File: src/rtl/note_hit_judge.sv
// note_hit_judge: per-lane note judgment (perfect/good/miss/ghost)
// plus score, streak and multiplier bookkeeping for the HUD.
module note_hit_judge #(
  parameter logic [9:0]  HIT_Y_MIN   = 10'd380,
  parameter logic [9:0]  HIT_Y_MAX   = 10'd440,
  parameter logic [9:0]  PERF_Y_MIN  = 10'd400,
  parameter logic [9:0]  PERF_Y_MAX  = 10'd420,
  parameter logic [15:0] PTS_PERFECT = 16'd100,
  parameter logic [15:0] PTS_GOOD    = 16'd50
) (
  input  logic        Clk,
  input  logic        Reset,
  input  logic        frame_clk,
  input  logic [9:0]  note_y_pos,
  input  logic        note_active,
  input  logic        key_pressed,
  output logic        hit_pulse,
  output logic        perfect_pulse,
  output logic        miss_pulse,
  output logic        ghost_pulse,
  output logic [15:0] score,
  output logic [7:0]  streak,
  output logic [2:0]  multiplier
);

  typedef enum logic [1:0] {
    S_IDLE,
    S_TRACK,
    S_DONE
  } state_t;

  state_t r_state;
  state_t w_state_nx;

  logic       r_key_s;
  logic       r_frame_s;
  logic       r_act_s;
  logic [9:0] r_y_s;

  logic       r_key_d;
  logic       r_frame_d;
  logic       r_key_edge;
  logic       r_frame_edge;
  logic       r_act_q;
  logic [9:0] r_y_q;

  logic        r_hit;
  logic        r_perf;
  logic        r_miss;
  logic        r_ghost;
  logic [15:0] r_score;
  logic [7:0]  r_streak;
  logic [2:0]  r_mult;

  logic        w_hit;
  logic        w_perf_hit;
  logic        w_miss;
  logic        w_ghost;
  logic        w_clear;
  logic        w_in_win;
  logic        w_early;
  logic        w_late;
  logic        w_perf_win;
  logic [15:0] w_base;
  logic [15:0] w_points;
  logic [16:0] w_sum;
  logic [15:0] w_score_nx;
  logic [7:0]  w_streak_inc;

  // Multiplier tier from a streak: 1 + streak/10, capped at 4.
  function automatic logic [2:0] f_mult(input logic [7:0] s);
    if (s >= 8'd30)      return 3'd4;
    else if (s >= 8'd20) return 3'd3;
    else if (s >= 8'd10) return 3'd2;
    else                 return 3'd1;
  endfunction

  // Sample inputs, then build edges; y and active travel alongside
  // so the judge sees a consistent snapshot with each edge.
  always_ff @(posedge Clk) begin
    if (Reset) begin
      r_key_s      <= 1'b0;
      r_frame_s    <= 1'b0;
      r_act_s      <= 1'b0;
      r_y_s        <= '0;
      r_key_d      <= 1'b0;
      r_frame_d    <= 1'b0;
      r_key_edge   <= 1'b0;
      r_frame_edge <= 1'b0;
      r_act_q      <= 1'b0;
      r_y_q        <= '0;
    end else begin
      r_key_s      <= key_pressed;
      r_frame_s    <= frame_clk;
      r_act_s      <= note_active;
      r_y_s        <= note_y_pos;
      r_key_d      <= r_key_s;
      r_frame_d    <= r_frame_s;
      r_key_edge   <= r_key_s & ~r_key_d;
      r_frame_edge <= r_frame_s & ~r_frame_d;
      r_act_q      <= r_act_s;
      r_y_q        <= r_y_s;
    end
  end

  assign w_in_win   = (r_y_q >= HIT_Y_MIN) && (r_y_q <= HIT_Y_MAX);
  assign w_early    = (r_y_q < HIT_Y_MIN);
  assign w_late     = (r_y_q > HIT_Y_MAX);
  assign w_perf_win = (r_y_q >= PERF_Y_MIN) && (r_y_q <= PERF_Y_MAX);

  // State register.
  always_ff @(posedge Clk) begin
    if (Reset) r_state <= S_IDLE;
    else       r_state <= w_state_nx;
  end

  // Judgment: key is evaluated before the frame-tick miss rule.
  always_comb begin
    w_state_nx = r_state;
    w_hit      = 1'b0;
    w_perf_hit = 1'b0;
    w_miss     = 1'b0;
    w_ghost    = 1'b0;
    w_clear    = 1'b0;
    unique case (r_state)
      S_IDLE: begin
        if (r_key_edge) w_ghost = 1'b1;
        if (r_act_q)    w_state_nx = S_TRACK;
      end
      S_TRACK: begin
        if (r_key_edge && w_in_win) begin
          w_hit      = 1'b1;
          w_perf_hit = w_perf_win;
          w_state_nx = S_DONE;
        end else if (r_key_edge && w_early) begin
          w_ghost = 1'b1;
          w_clear = 1'b1;
        end else if (r_frame_edge && w_late) begin
          w_miss     = 1'b1;
          w_clear    = 1'b1;
          w_state_nx = S_DONE;
        end else if (r_key_edge) begin
          // late press before the miss tick: no note to match
          w_ghost = 1'b1;
        end else if (!r_act_q) begin
          w_miss     = 1'b1;
          w_clear    = 1'b1;
          w_state_nx = S_IDLE;
        end
      end
      S_DONE: begin
        if (r_key_edge) w_ghost = 1'b1;
        if (!r_act_q)   w_state_nx = S_IDLE;
      end
      default: w_state_nx = S_IDLE;
    endcase
  end

  assign w_base       = w_perf_hit ? PTS_PERFECT : PTS_GOOD;
  assign w_points     = w_base * {13'd0, r_mult};
  assign w_sum        = {1'b0, r_score} + {1'b0, w_points};
  assign w_score_nx   = w_sum[16] ? 16'hFFFF : w_sum[15:0];
  assign w_streak_inc = (r_streak == 8'hFF) ? 8'hFF : r_streak + 8'd1;

  // Register pulses and scoreboard updates together.
  always_ff @(posedge Clk) begin
    if (Reset) begin
      r_hit    <= 1'b0;
      r_perf   <= 1'b0;
      r_miss   <= 1'b0;
      r_ghost  <= 1'b0;
      r_score  <= '0;
      r_streak <= '0;
      r_mult   <= 3'd1;
    end else begin
      r_hit   <= w_hit;
      r_perf  <= w_perf_hit;
      r_miss  <= w_miss;
      r_ghost <= w_ghost;
      if (w_hit) begin
        r_score  <= w_score_nx;
        r_streak <= w_streak_inc;
        r_mult   <= f_mult(w_streak_inc);
      end else if (w_clear) begin
        r_streak <= '0;
        r_mult   <= 3'd1;
      end
    end
  end

  assign hit_pulse     = r_hit;
  assign perfect_pulse = r_perf;
  assign miss_pulse    = r_miss;
  assign ghost_pulse   = r_ghost;
  assign score         = r_score;
  assign streak        = r_streak;
  assign multiplier    = r_mult;

endmodule

File: config.mk
export PLATFORM = asap7
export DESIGN_NAME = note_hit_judge
export DESIGN_NICKNAME = d
export VERILOG_FILES = /design/src/rtl/note_hit_judge.sv
export SDC_FILE = /design/constraint.sdc
export NUM_CORES = 1
export LEC_CHECK = 0
export ABC_CLOCK_PERIOD_IN_PS = 630
export BUFFER_PORTS_ARGS = -buffer_cell BUFx2_ASAP7_75t_R
export CELL_PAD_IN_SITES_DETAIL_PLACEMENT = 0
export CELL_PAD_IN_SITES_GLOBAL_PLACEMENT = 1
export CORE_AREA = 0.8 0.8 12.5 12.7
export CORNER = TC
export DETAILED_ROUTE_END_ITERATION = 16
export DIE_AREA = 0 0 13.3 13.5
export PLACE_DENSITY = 0.85
export SLEW_MARGIN = 25
export SYNTH_ARGS = -nofsm -noshare
export SYNTH_HDL_FRONTEND = slang
export SYNTH_SLANG_ARGS = --single-unit
File: constraint.sdc
# times in ps, capacitances in fF
create_clock -name Clk -period 630 [get_ports Clk]
set_input_delay 126 -clock Clk [delete_from_list [all_inputs] [get_ports Clk]]
set_output_delay 126 -clock Clk [all_outputs]
set_load 0.5 [all_outputs]
File: asap7_excerpts/config.mk
# From asap7/config.mk (excerpt)
# A value set with ?= is a default, which the design's own settings replace.
export DONT_USE_CELLS          = *x1p*_ASAP7* *xp*_ASAP7*
export DONT_USE_CELLS          += SDF* ICG*
export PLACE_DENSITY ?= 0.60
export MIN_ROUTING_LAYER       ?= M2
export MIN_CLK_ROUTING_LAYER   ?= M4
export MAX_ROUTING_LAYER       ?= M7
File: asap7_excerpts/tech.lef
# From asap7/lef/asap7_tech_1x_201209.lef (excerpt)
LAYER M2
  TYPE ROUTING ;
  DIRECTION HORIZONTAL ;
  WIDTH 0.018 ;
  PITCH 0.045 0.036 ;
END M2
LAYER M3
  TYPE ROUTING ;
  DIRECTION VERTICAL ;
  PITCH 0.036 ;
  WIDTH 0.018 ;
END M3
LAYER M4
  TYPE ROUTING ;
  DIRECTION HORIZONTAL ;
  PITCH 0.048 ;
  WIDTH 0.024 ;
END M4
LAYER M5
  TYPE ROUTING ;
  DIRECTION VERTICAL ;
  PITCH 0.048 ;
  WIDTH 0.024 ;
END M5
LAYER M6
  TYPE ROUTING ;
  DIRECTION HORIZONTAL ;
  PITCH 0.064 ;
  WIDTH 0.032 ;
END M6
LAYER M7
  TYPE ROUTING ;
  DIRECTION VERTICAL ;
  PITCH 0.064 ;
  WIDTH 0.032 ;
  TYPE ROUTING ;
  DIRECTION VERTICAL ;
END M7
# From asap7/lef/asap7sc7p5t_28_R_1x_220121a.lef (excerpt)
SITE asap7sc7p5t
  CLASS CORE ;
  SIZE 0.054 BY 0.270 ;
END asap7sc7p5t
File: asap7_excerpts/setRC.tcl
# From asap7/setRC.tcl (excerpt)
# kohm/um and fF/um, for estimates until the routed wires are extracted.
set_layer_rc -layer M2 -resistance 4.62311E-02 -capacitance 1.84542E-01
set_layer_rc -layer M3 -resistance 3.63251E-02 -capacitance 1.53955E-01
set_layer_rc -layer M4 -resistance 2.03083E-02 -capacitance 1.89434E-01
set_layer_rc -layer M5 -resistance 1.93005E-02 -capacitance 1.71593E-01
set_layer_rc -layer M6 -resistance 1.18619E-02 -capacitance 1.76146E-01
set_layer_rc -layer M7 -resistance 1.25311E-02 -capacitance 1.47030E-01
set_wire_rc -signal -resistance 3.23151E-02 -capacitance 1.73323E-01
set_wire_rc -clock -resistance 5.13971E-02 -capacitance 1.44549E-01
File: asap7_excerpts/cells.lib
/* Excerpt of the cell library that the flow read, with its values unchanged. Cells: for some kinds
   of gate, the type with the most instances after synthesis of run 1. Some cells of the worst setup
   path after layout of run 1 are included. Some of that path's arcs have their delay table, in
   full. Where several tables fit an arc's edges, the slowest sets its delay; tables that set no
   delay on this path are left out. Further tables are examples, with their first few index points
   only. All files have the units and conditions of the first. Everything else is left out. */
/* asap7/lib/NLDM/asap7sc7p5t_AO_RVT_TT_nldm_211120.lib.gz */
library (asap7sc7p5t_AO_RVT_TT_nldm_211120) {
  delay_model : table_lookup;
  capacitive_load_unit (1,ff);
  leakage_power_unit : "1pW";
  time_unit : "1ps";
  voltage_unit : "1V";
  nom_temperature : 25;
  nom_voltage : 0.7;
  operating_conditions (PVT_0P7V_25C) {
    process : 1;
    temperature : 25;
    voltage : 0.7;
  }
  lu_table_template (delay_template_7x7_x1) {
    variable_1 : input_net_transition;
    variable_2 : total_output_net_capacitance;
  }
  cell (AO21x1_ASAP7_75t_R) {
    area : 0.08748;
    leakage_power () {
      value : 121.333;
    }
    pin (Y) {
      direction : output;
      function : "(A1 * A2) + (B)";
    }
    pin (A1) {
      direction : input;
      capacitance : 0.556025;
    }
    pin (A2) {
      direction : input;
      capacitance : 0.57002;
    }
    pin (B) {
      direction : input;
      capacitance : 0.570737;
    }
  }
  cell (AOI211x1_ASAP7_75t_R) {
    area : 0.17496;
    pin (Y) {
      direction : output;
      function : "(!A1 * !B * !C) + (!A2 * !B * !C)";
      timing () {
        related_pin : "B";
        timing_sense : negative_unate;
        timing_type : combinational;
        when : "(!A1 * A2 * !C)";
        cell_fall (delay_template_7x7_x1) {
          index_1 ("5, 10, 20, 40, 80, 160, 320");
          index_2 ("0.72, 1.44, 2.88, 5.76, 11.52, 23.04, 46.08");
          values ( \
            "8.19829, 10.6161, 15.3686, 24.8158, 43.5031, 80.829, 155.448", \
            "9.94839, 12.3848, 17.1378, 26.5385, 45.2443, 82.5313, 157.122", \
            "13.0573, 15.8496, 20.6216, 30.0194, 48.8013, 86.1349, 160.617", \
            "17.505, 21.3009, 27.416, 37.2321, 56.0603, 93.2693, 167.645", \
            "23.554, 28.6786, 37.16, 50.2277, 70.6533, 107.424, 182.092", \
            "31.7956, 38.8148, 50.3098, 68.2893, 95.4176, 137.022, 210.866", \
            "43.2073, 52.643, 67.987, 92.5267, 129.119, 186.145, 269.718" \
          );
        }
      }
    }
    pin (A1) {
      direction : input;
      capacitance : 0.821352;
    }
    pin (A2) {
      direction : input;
      capacitance : 0.905058;
    }
    pin (B) {
      direction : input;
      capacitance : 0.880672;
    }
    pin (C) {
      direction : input;
      capacitance : 0.96419;
    }
  }
}
/* asap7/lib/NLDM/asap7sc7p5t_INVBUF_RVT_TT_nldm_220122.lib.gz */
library (asap7sc7p5t_INVBUF_RVT_TT_nldm_211120) {
  cell (INVx1_ASAP7_75t_R) {
    area : 0.04374;
    leakage_power () {
      value : 51.1588;
    }
    pin (Y) {
      direction : output;
      function : "!A";
    }
    pin (A) {
      direction : input;
      capacitance : 0.619928;
    }
  }
}
/* asap7/lib/NLDM/asap7sc7p5t_OA_RVT_TT_nldm_211120.lib.gz */
library (asap7sc7p5t_OA_RVT_TT_nldm_211120) {
  lu_table_template (delay_template_7x7_x1) {
    variable_1 : input_net_transition;
    variable_2 : total_output_net_capacitance;
  }
  cell (OA211x2_ASAP7_75t_R) {
    area : 0.11664;
    pin (Y) {
      direction : output;
      function : "(A1 * B * C) + (A2 * B * C)";
      timing () {
        related_pin : "B";
        timing_sense : positive_unate;
        timing_type : combinational;
        when : "(A1 * !A2 * C)";
        cell_rise (delay_template_7x7_x1) {
          index_1 ("5, 10, 20, 40, 80, 160, 320");
          index_2 ("1.44, 2.88, 5.76, 11.52, 23.04, 46.08, 92.16");
          values ( \
            "26.8818, 31.0281, 37.9467, 50.1632, 73.3095, 118.95, 209.947", \
            "28.1596, 32.3016, 39.224, 51.4423, 74.5994, 120.24, 211.237", \
            "30.5514, 34.6914, 41.607, 53.8302, 76.9886, 122.632, 213.629", \
            "35.2752, 39.3389, 46.2939, 58.5393, 81.6918, 127.335, 218.341", \
            "41.9264, 46.1961, 53.2508, 65.6439, 88.9359, 134.556, 225.561", \
            "51.2386, 55.7007, 62.8966, 75.3575, 98.6888, 144.629, 235.633", \
            "61.6495, 66.6284, 74.2375, 86.9493, 110.284, 155.894, 247.075" \
          );
        }
      }
    }
    pin (A1) {
      direction : input;
      capacitance : 0.488092;
    }
    pin (A2) {
      direction : input;
      capacitance : 0.516908;
    }
    pin (B) {
      direction : input;
      capacitance : 0.393812;
    }
    pin (C) {
      direction : input;
      capacitance : 0.404454;
    }
  }
}
/* asap7/lib/NLDM/asap7sc7p5t_SEQ_RVT_TT_nldm_220123.lib */
library (asap7sc7p5t_SEQ_RVT_TT_nldm_220123) {
  power_lut_template (passive_power_template_7x1) {
    variable_1 : input_transition_time;
  }
  cell (DFFHQNx1_ASAP7_75t_R) {
    area : 0.2916;
    leakage_power () {
      value : 229.737;
    }
    pin (QN) {
      direction : output;
      function : "IQN";
    }
    pin (CLK) {
      direction : input;
      capacitance : 0.474736;
      internal_power () {
        when : "(!D * !QN)";
        fall_power (passive_power_template_7x1) {
          index_1 ("5, 10, 20");
          values ( \
            "0.573837, 0.570405, 0.564506" \
          );
        }
      }
    }
    pin (D) {
      direction : input;
      capacitance : 0.558822;
    }
    ff (IQN,IQNN) {
      clocked_on : "CLK";
      next_state : "!D";
    }
  }
}
/* asap7/lib/NLDM/asap7sc7p5t_SIMPLE_RVT_TT_nldm_211120.lib.gz */
library (asap7sc7p5t_SIMPLE_RVT_TT_nldm_211120) {
  lu_table_template (delay_template_7x7_x1) {
    variable_1 : input_net_transition;
    variable_2 : total_output_net_capacitance;
  }
  cell (OR5x1_ASAP7_75t_R) {
    area : 0.11664;
    pin (Y) {
      direction : output;
      function : "(A) + (B) + (C) + (D) + (E)";
      timing () {
        related_pin : "B";
        timing_sense : positive_unate;
        timing_type : combinational;
        cell_fall (delay_template_7x7_x1) {
          index_1 ("5, 10, 20, 40, 80, 160, 320");
          index_2 ("0.72, 1.44, 2.88, 5.76, 11.52, 23.04, 46.08");
          values ( \
            "40.2912, 44.8073, 52.0783, 63.9474, 84.4972, 122.653, 197.505", \
            "41.3453, 45.8883, 53.1285, 65.0112, 85.5596, 123.711, 198.561", \
            "43.4673, 48.015, 55.2629, 67.1346, 87.6673, 125.863, 200.691", \
            "47.8563, 52.3407, 59.5825, 71.4489, 92.0036, 130.148, 205.004", \
            "55.5851, 60.2643, 67.7799, 79.8665, 100.514, 138.732, 213.563", \
            "67.1004, 71.9537, 79.4567, 91.8224, 112.855, 151.625, 226.544", \
            "84.306, 89.5504, 97.5761, 110.228, 131.456, 170.203, 245.729" \
          );
        }
      }
    }
    pin (A) {
      direction : input;
      capacitance : 0.516661;
    }
    pin (B) {
      direction : input;
      capacitance : 0.469667;
    }
    pin (C) {
      direction : input;
      capacitance : 0.468006;
    }
    pin (D) {
      direction : input;
      capacitance : 0.468636;
    }
    pin (E) {
      direction : input;
      capacitance : 0.505944;
    }
  }
}
# After elaboration in Yosys (flattened, before gate mapping)
# Index checks and enable logic that the tools add are counted.
# op_classes
add_sub_neg,2
mul,1
n_lt_le_gt_ge,9
eq_ne,6
muxes,32
n_bitwise,5
reduce_logical,10
# ops
cell,count
8-bit 2-to-1 mux,3
"10-bit by 9-bit >= comparator with 1-bit output, second input constant",2
"10-bit by 9-bit <= comparator with 1-bit output, second input constant",2
16-bit by 10-bit adder with 17-bit output,1
"8-bit by 5-bit >= comparator with 1-bit output, second input constant",2
16-bit 2-to-1 mux,1
2-bit 2-to-1 mux,8
1-bit 2-to-1 mux,14
"10-bit by 9-bit greater-than comparator with 1-bit output, second input constant",1
"10-bit by 9-bit < comparator with 1-bit output, second input constant",1
7-bit by 3-bit multiplier with 10-bit output,1
3-bit 2-to-1 mux,3
"8-bit by 1-bit adder with 8-bit output, second input constant",1
"8-bit == test, second input constant",1
"8-bit by 4-bit >= comparator with 1-bit output, second input constant",1
7-bit 2-to-1 mux,1
2-bit one-hot mux with 3 select lines,1
1-bit logical AND,5
"4-bit != test, second input constant",1
4-bit OR reduction,1
"3-bit != test, second input constant",1
1-bit NOT,3
3-bit AND reduction,1
1-bit AND,2
7 further kinds,7
# totals
ff_bits,61
in_bits,15
output_inout_bits,31
word_cells,83

# Logic depth before layout (Yosys ltp)
# Gate-level depths: netlist of run 1.
# logic_depth
depth_word,9
ltp_mapped,18
ltp_nobuf,15

# Least setup slack after synthesis of run 1
# No wires, ideal clock.
# synth_timing
path_type,reg2reg
startpoint,reg r_y_q[9]
endpoint,reg r_score[9] (netlist: score[9])
setup_ps,20.1
arrival_ps,597.1
required_time_ps,609.9
slack_ps,12.8
stages_incl_launch_ff,19
path_buffers,3
synth_period_minus_slack_ps,617.2
path_cell_list,DFFHQNx1 > OA211x2 > AO221x1 > OA211x2 > BUFx6f > AND2x4 > BUFx12f > BUFx2 > AND3x1 > XNOR2x2 > FAx1 > OR5x1 > OA211x2 > AO21x1 > OAI21x1 > AO21x2 > AO211x2 > AO31x2 > AND3x2
# synth_via
elab_chain_len,9
elab_cells_between_ends,15
cone_classes,1 x add/sub; 1 x mul; 4 x order compare; 6 x mux; 3 x reduce/logical
# synth_lines
element,line_no,source
"start, declared",45,logic [9:0] r_y_q;
"start signal, assigned",102,r_y_q <= r_y_s;
10-bit by 9-bit >= comparator with 1-bit output / 10-bit by 9-bit <= comparator with 1-bit output (equally long branches),106,assign w_in_win = (r_y_q >= HIT_Y_MIN) && (r_y_q <= HIT_Y_MAX);
1-bit logical AND,106,
1-bit logical AND,131,if (r_key_edge && w_in_win) begin
1-bit 2-to-1 mux,131,
1-bit 2-to-1 mux,125,unique case (r_state)
7-bit 2-to-1 mux,159,assign w_base = w_perf_hit ? PTS_PERFECT : PTS_GOOD;
7-bit by 3-bit multiplier with 10-bit output,160,"assign w_points = w_base * {13'd0, r_mult};"
16-bit by 10-bit adder with 17-bit output,161,"assign w_sum = {1'b0, r_score} + {1'b0, w_points};"
16-bit 2-to-1 mux,162,assign w_score_nx = w_sum[16] ? 16'hFFFF : w_sum[15:0];
"end signal, assigned",181,r_score <= w_score_nx;
"end, declared",51,logic [15:0] r_score;
# Parallel ways exist; a longest one is shown, timed or not.
# A chain may end at the register's enable or synchronous reset.

# Final worst setup path of run 1
# Same ends and word-level chain as after synthesis.

# Use of the excerpt's cells after synthesis of run 1
# synth_cells_by_type
cell_type,count,total_area_um2
DFFHQNx1,61,17.788
INVx1,51,2.231
AO21x1,34,2.974
OA211x2,12,1.400
AOI211x1,4,0.700
OR5x1,4,0.467
types not in the excerpt (37),279,30.501
total,445,56.060

# Worst setup path after layout of run 1, arc by arc
# Loads are pin plus wire capacitance. Wire resistance can move a delay away from a plain table lookup.
# layout_launch
path_type,reg2reg
launch_clock_arrival_ps,63.1
# layout_arcs
cell_type,arc,edge_in_out,input_wire_delay_ps,input_transition_ps,load_fF,arc_delay_ps,t_out_ps
DFFHQNx1,CLK->QN,rise->fall,0.0,22.5,2.31,61.3,124.4
OA211x2,C->Y,fall->fall,0.2,31.7,1.39,46.4,171.0
AO221x1,C->Y,fall->fall,0.1,15.1,2.36,39.1,210.3
OA211x2,B->Y,fall->fall,0.2,23.7,1.72,42.3,252.9
BUFx3,A->Y,fall->fall,0.1,16.4,5.86,26.4,279.4
NAND2x2,B->Y,fall->rise,0.8,18.6,1.40,12.9,293.1
OA21x2,A2->Y,rise->rise,0.1,18.0,2.71,27.6,320.8
AOI211x1,B->Y,rise->fall,0.3,18.3,2.07,17.3,338.4
FAx1,B->CON,fall->rise,0.1,39.0,3.96,56.8,395.3
OR5x1,B->Y,rise->rise,0.4,88.6,0.50,35.4,431.0
OA211x2,B->Y,rise->rise,0.0,10.9,4.58,36.3,467.4
AO21x1,B->Y,rise->rise,0.7,29.0,4.39,35.0,503.0
OAI21x1,B->Y,rise->fall,0.8,44.4,1.83,21.6,525.5
AO21x2,B->Y,fall->fall,0.1,24.3,3.83,35.5,561.0
AO21x2,A1->Y,fall->fall,0.2,20.1,4.45,35.2,596.4
OR5x1,B->Y,fall->fall,0.5,23.1,0.69,43.9,640.9
AND3x2,A->Y,fall->fall,0.1,15.6,0.59,18.4,659.3
# layout_capture
arrival_ps,659.4
required_time_ps,691.9
slack_ps,32.5

==> results.md, run 1 <==
* # setup viols final at 0
* Worst Max-Slew Pin Slew at 132 ps
* Die height at 13.5 µm
* Fin nets at 504
* Cell area power density at 4060 nW/µm²
* Yosys warning count at 1
* Share of cells above drive strength 1 at 0.405
* Outcome: complete, no violations
* Slew Limit Fails at 0
* M3 global-route usage at 0.154
* Worst setup path category: flop to flop
* Sequential fraction of the synthesis area at 0.317
* Asr flop ratio synth at 0
* Clock Sinks at 61
* Drt wl/cell at 1.91 µm
* Unrepaired setup endpoints after global routing: no
* Post-cts sizing count at 0
* Gr usage total at 0.0776
* Startpoint Class: flop
* DRT iter0 DRCs at 144
* Min-Delay Path Class: flop to flop
* Routing usage on M4 at 0.0257
* Synthesis-stage register bit count at 61
* GPL Wtd Cong at 0.568
* Setup Skew at 4.47 ps
* Total core area at 139 µm²
* Total grt overflow at 0
* Post-cts hold buffer count at 0
* Clock slew at reported path FFs at 23 ps
* Worst setup margin at 32.5 ps
* H-tree levels at 3
* Routed Antenna Nets at 0
* Syn_nets at 462
* Clk root buf: BUFx4
* I/O pins at 46
* Die width at 13.3 µm
* Netlist Area Pre-Place at 56.1 µm²
* Clock buffer depth at 2
* Synth Flop Type: DFFHQNx1
* Crit path capture type: flop
* # rows at 44
* Post-CTS Setup Bufs at 0
* Clock latency on the worst-skew pair at 64 ps
* Placed insts at 564
* Starting Density at 0.405
* Finished Core Util at 0.457
* DP HPWL at 808 µm
* Leakage power at 64.5 nW
* DRT Pass-1 Iters at 4
* Post-placement setup slack at 36.3 ps
* Setup TNS at 0 ps
* Gr busiest metal: M2
* Worst vdd ir at 0.00116 V
* Crit path time final at 597 ps
* Global-route wire length before repair at 1770 µm
* P&R area growth vs syn at 13.1%
* Vias per cell at 7.13
* CTS tree: built
* Max Cap Viol at 0
* Vias in the first global route at 3924
* Design area at 63.4 µm²
* GR Util M2 at 0.168
* # DRC at 0
* FMAX at 1.67 GHz
* Total wire length at 1110 µm
* Final hold vios at 0
* Vias at 4128
* Layout filler cell count at 676
* CTS buffer count at 9
* Critical path data arrival time at 659 ps
* Mean Syn Cell Area at 0.126 µm²
* Pin count of the biggest net entering global routing at 35
* Distinct cells, synth at 43
* Placed cell area at 60.7 µm²
* Post-route insts no fill at 579
* Rel. slew slack at 0.589
* Critical path fanouts, max at 6
* I/O Buffers at 45
* Die area at 180 µm²
* Final Cycle Share at 0.948
* Post-Syn Instances at 445
* Required @ worst endpoint at 692 ps
* Ant diodes at 0
==> power breakdown <==
| group | total [mW] | leakage (nW) | switching, mW | internal, mW |
|---|---|---|---|---|
| Clock | 0.129 | 3.82 | 0.0461 | 0.0834 |
| Combinational | 0.00988 | 47.2 | 0.00509 | 0.00475 |
| Sequential | 0.118 | 13.5 | 0.00169 | 0.116 |
==> through the flow <==
step                hold WS [ps]  total power, mW
global route                47.2            0.262
finish                      45.6            0.257
global placement            50.0            0.132
floorplan                   48.9            0.130
CTS                         46.4            0.258
detailed placement          49.6            0.132
==> cell usage after synthesis (3+ instances only) <==
| cell type | n | share of area |
|---|---|---|
| AND2x2 | 31 | 0.048 |
| AND3x1 | 17 | 0.027 |
| AND4x1 | 8 | 0.015 |
| AO211x2 | 7 | 0.029 |
| AO21x1 | 34 | 0.053 |
| AO221x1 | 4 | 0.010 |
| AO31x2 | 3 | 0.012 |
| AO32x1 | 8 | 0.017 |
| AOI211x1 | 4 | 0.012 |
| AOI21x1 | 6 | 0.012 |
| AOI221x1 | 4 | 0.015 |
| AOI22x1 | 4 | 0.010 |
| BUFx2 | 22 | 0.029 |
| DFFHQNx1 | 61 | 0.32 |
| INVx1 | 51 | 0.040 |
| MAJx2 | 3 | 0.0070 |
| NAND2x1 | 10 | 0.016 |
| NOR2x1 | 30 | 0.047 |
| OA211x2 | 12 | 0.025 |
| OA21x2 | 30 | 0.055 |
| OAI21x1 | 7 | 0.015 |
| OR2x2 | 13 | 0.020 |
| OR3x1 | 26 | 0.041 |
| OR4x1 | 5 | 0.0091 |
| OR5x1 | 4 | 0.0083 |
| XNOR2x2 | 16 | 0.046 |
==> cell type report <==
class / count / area, µm² / share of cell area
Sequential cell: 61 / 17.8 / 0.281
Inverter: 51 / 2.23 / 0.0352
Clock inverter: 1 / 0.117 / 0.00184
Clock buffer: 14 / 2.55 / 0.0403
Tap cell: 88 / 2.57 / 0.0405
Multi-Input combinational cell: 308 / 33.9 / 0.535
Timing Repair Buffer: 56 / 4.24 / 0.0669
==> cells in the final DEF (no fill, tap or decap), types with 2 or more instances in the layout <==
cell type / netlist / final
BUFx3: 0 / 11
OA21x2: 30 / 30
OA211x2: 12 / 12
OR4x1: 5 / 5
AND4x1: 8 / 8
AO32x1: 8 / 8
AO31x2: 3 / 3
MAJx2: 3 / 3
BUFx24: 0 / 3
BUFx4: 0 / 9
NAND2x1: 10 / 10
DFFHQNx1: 61 / 61
AO221x1: 4 / 4
AND5x1: 2 / 2
OAI21x1: 7 / 7
OR2x2: 13 / 13
INVx1: 51 / 51
NAND2x2: 2 / 2
XOR2x2: 2 / 2
AOI21x1: 6 / 6
OA22x2: 2 / 2
AO211x2: 7 / 7
OR3x1: 26 / 26
AO21x1: 34 / 34
AOI221x1: 4 / 4
AOI22x1: 4 / 4
AND3x1: 17 / 17
NAND3x1: 2 / 2
FAx1: 2 / 2
AO21x2: 2 / 2
NOR2x1: 30 / 30
BUFx2: 22 / 45
OR5x1: 4 / 4
AOI211x1: 4 / 4
AND2x2: 31 / 31
XNOR2x2: 16 / 16
==> final timing paths <==
check,start,endpoint,depth (start not counted),slack [ps]
worst min register to register,r_y_s[9],r_y_q[9],1,46
worst max-delay path,r_y_q[9],score[9],16,33
worst min-delay path,r_y_s[9],r_y_q[9],1,46
worst max register to register,r_y_q[9],score[9],16,33
==> registers in the layout, indices dropped and copies added (netlist names) <==
register       cells
miss_pulse         1
r_y_q             10
r_frame_edge       1
r_key_s            1
perfect_pulse      1
hit_pulse          1
r_key_edge         1
streak             8
r_frame_d          1
r_y_s             10
r_act_q            1
ghost_pulse        1
r_key_d            1
r_act_s            1
multiplier         3
score             16
r_frame_s          1
r_state            2
==> logic make-up (layout without fill, tap and decap cells) <==
family | Yosys count | in the layout | synth area share
AOI/OAI and AO/OA | 130 | 130 | 0.282
DFF | 61 | 61 | 0.317
buffers and inverters | 76 | 122 | 0.0783
xor gates and xnor gates | 18 | 18 | 0.0515
and+or+nand+nor | 155 | 155 | 0.256
adders and majority gates | 5 | 5 | 0.0143
==> critical path, cell delays in order, from the launching register on <==
cell      delay (ps)
DFFHQNx1          61
OA211x2           46
AO221x1           39
OA211x2           42
BUFx3             26
NAND2x2           13
OA21x2            28
AOI211x1          17
FAx1              57
OR5x1             35
OA211x2           36
AO21x1            35
OAI21x1           22
AO21x2            36
AO21x2            35
OR5x1             44
AND3x2            18
==> metal layers <==
metal | up-vias | wire length [µm]
M7 | - | 0
M4 | 54 | 108
M3 | 240 | 528
M5 | 0 | 42
M6 | 0 | 0
M2 | 2199 | 425
M1 | 1635 | -
Power figures use the tool's default switching activity.
==> inputs of run 2 (changes only) <==
--- a/config.mk
+++ b/config.mk
@@ -9,11 +9,11 @@
 export BUFFER_PORTS_ARGS = -buffer_cell BUFx2_ASAP7_75t_R
 export CELL_PAD_IN_SITES_DETAIL_PLACEMENT = 0
 export CELL_PAD_IN_SITES_GLOBAL_PLACEMENT = 1
-export CORE_AREA = 0.8 0.8 12.5 12.7
+export CORE_AREA = 0.8 0.8 15.9 16.1
 export CORNER = TC
 export DETAILED_ROUTE_END_ITERATION = 16
-export DIE_AREA = 0 0 13.3 13.5
-export PLACE_DENSITY = 0.85
+export DIE_AREA = 0 0 16.7 16.9
+export PLACE_DENSITY = 0.6
 export SLEW_MARGIN = 25
 export SYNTH_ARGS = -nofsm -noshare
 export SYNTH_HDL_FRONTEND = slang
==> results.md, run 2 (synthesis gave the netlist of run 1 again) <==
* Outcome: complete, no violations
* Max Cap Viol at 0
* Required @ worst endpoint at 682 ps
* Die width at 16.7 µm
* Clock latency on the worst-skew pair at 63 ps
* Routed length on M3 at 572 µm
* Worst setup margin at 26.0 ps
* Layout filler cell count at 1039
* Final hold slack at 46.4 ps
* Vias in the first global route at 3846
* # setup viols final at 0
* DRT Pass-1 Iters at 4
* M4 WL at 82 µm
* Final Cycle Share at 0.959
* Final hold vios at 0
* Die height at 16.9 µm
* P&R area growth vs syn at 12.5%
* Leakage power at 62.6 nW
* Gr usage total at 0.0526
* Critical path fanouts, max at 7
* Setup TNS at 0 ps
* FMAX at 1.66 GHz
* # DRC at 0
* Critical path data arrival time at 656 ps
* Vias per cell at 6.69
* Clock Sinks at 61
* Min-Delay Path Class: flop to flop
* I/O Buffers at 45
* Total grt overflow at 0
* Crit path time final at 604 ps
* Post-placement setup slack at 23.3 ps
* Post-cts hold buffer count at 0
* Worst vdd ir at 0.00104 V
* Post-CTS Setup Bufs at 0
* Crit path capture type: flop
* DP HPWL at 882 µm
* Cell area power density at 3420 nW/µm²
* Rel. slew slack at 0.584
* Pin count of the biggest net entering global routing at 35
* Max reg flops at 16
* Unrepaired setup endpoints after global routing: no
* DRT iter0 DRCs at 93
* GPL Wtd Cong at 0.556
* Slew Limit Fails at 0
* Startpoint Class: flop
* Worst setup path category: flop to flop
* CTS buffer count at 9
* Ant diodes at 0
* Clock slew at reported path FFs at 21 ps
* Starting Density at 0.246
* Vias at 4036
* Commonest non-fill, non-tap cells in the layout: DFFHQNx1, INVx1, BUFx2
* Total power at 0.216 mW
* I/O pins at 46
* Share of cells above drive strength 1 at 0.405
* Worst Max-Slew Pin Slew at 133 ps
* Clock buffer depth at 2
* Fin nets at 503
* M2 wire length at 508 µm
* Die area at 282 µm²
* Routed Antenna Nets at 0
* CTS tree: built
* Finished Core Util at 0.277
* H-tree levels at 3
* Commonest non-fill, non-tap cell in the layout: DFFHQNx1
* Post-cts sizing count at 0
* Global-route wire length before repair at 1900 µm
* Total wire length at 1200 µm
* Setup Skew at 4.96 ps
* Drt wl/cell at 1.99 µm
* Total core area at 228 µm²
* # rows at 56
* Clk root buf: BUFx4
run 2: layout make-up:
type                            count  area (µm²)  share of cell area
Sequential cell                    61        17.8               0.282
Clock inverter                      2       0.175             0.00278
Multi-Input combinational cell    308        33.9               0.537
Timing Repair Buffer               55        4.16              0.0659
Tap cell                          112        3.27              0.0518
Inverter                           51        2.23              0.0354
Clock buffer                       14        1.55              0.0245
run 2: path summary, 6_finish.rpt:
path                    to  cells past startpoint  slack, ps     start
setup / recovery  score[9]                     15         26  r_y_q[9]
hold / removal    r_y_q[5]                      1         46  r_y_s[5]
setup reg to reg  score[9]                     15         26  r_y_q[9]
hold reg to reg   r_y_q[5]                      1         46  r_y_s[5]
run 2: per-layer routing:
metal,vias up,share of wire,GRT usage
M1,1634,-,-
M2,2187,0.42,0.118
M3,177,0.48,0.104
M4,38,0.069,0.0183
M5,0,0.029,0.0165
M6,0,0,0
M7,-,0,0
run 2: worst max-delay path, stage by stage (launching register included):
cell      delay, ps
DFFHQNx1         60
OA211x2          46
AO221x1          38
OA211x2          53
AND2x4           30
AND2x2           29
AOI211x1         25
FAx1             47
OR5x1            51
OA211x2          46
AO21x1           39
OAI21x1          17
AO21x2           27
AO21x2           31
OR5x1            24
AND3x2           26
run 2: through the flow:
stage,instances,area [µm²]
6_report,603,63.0
5_1_grt,603,63.0
4_1_cts,603,63.0
3_5_place_dp,587,61.3
3_3_place_gp,587,61.3
2_1_floorplan,445,56.1
run 2: where the power goes:
group          internal (mW)  switching, mW
combinational        0.00473        0.00507
sequential             0.116        0.00171
clock                 0.0450         0.0432
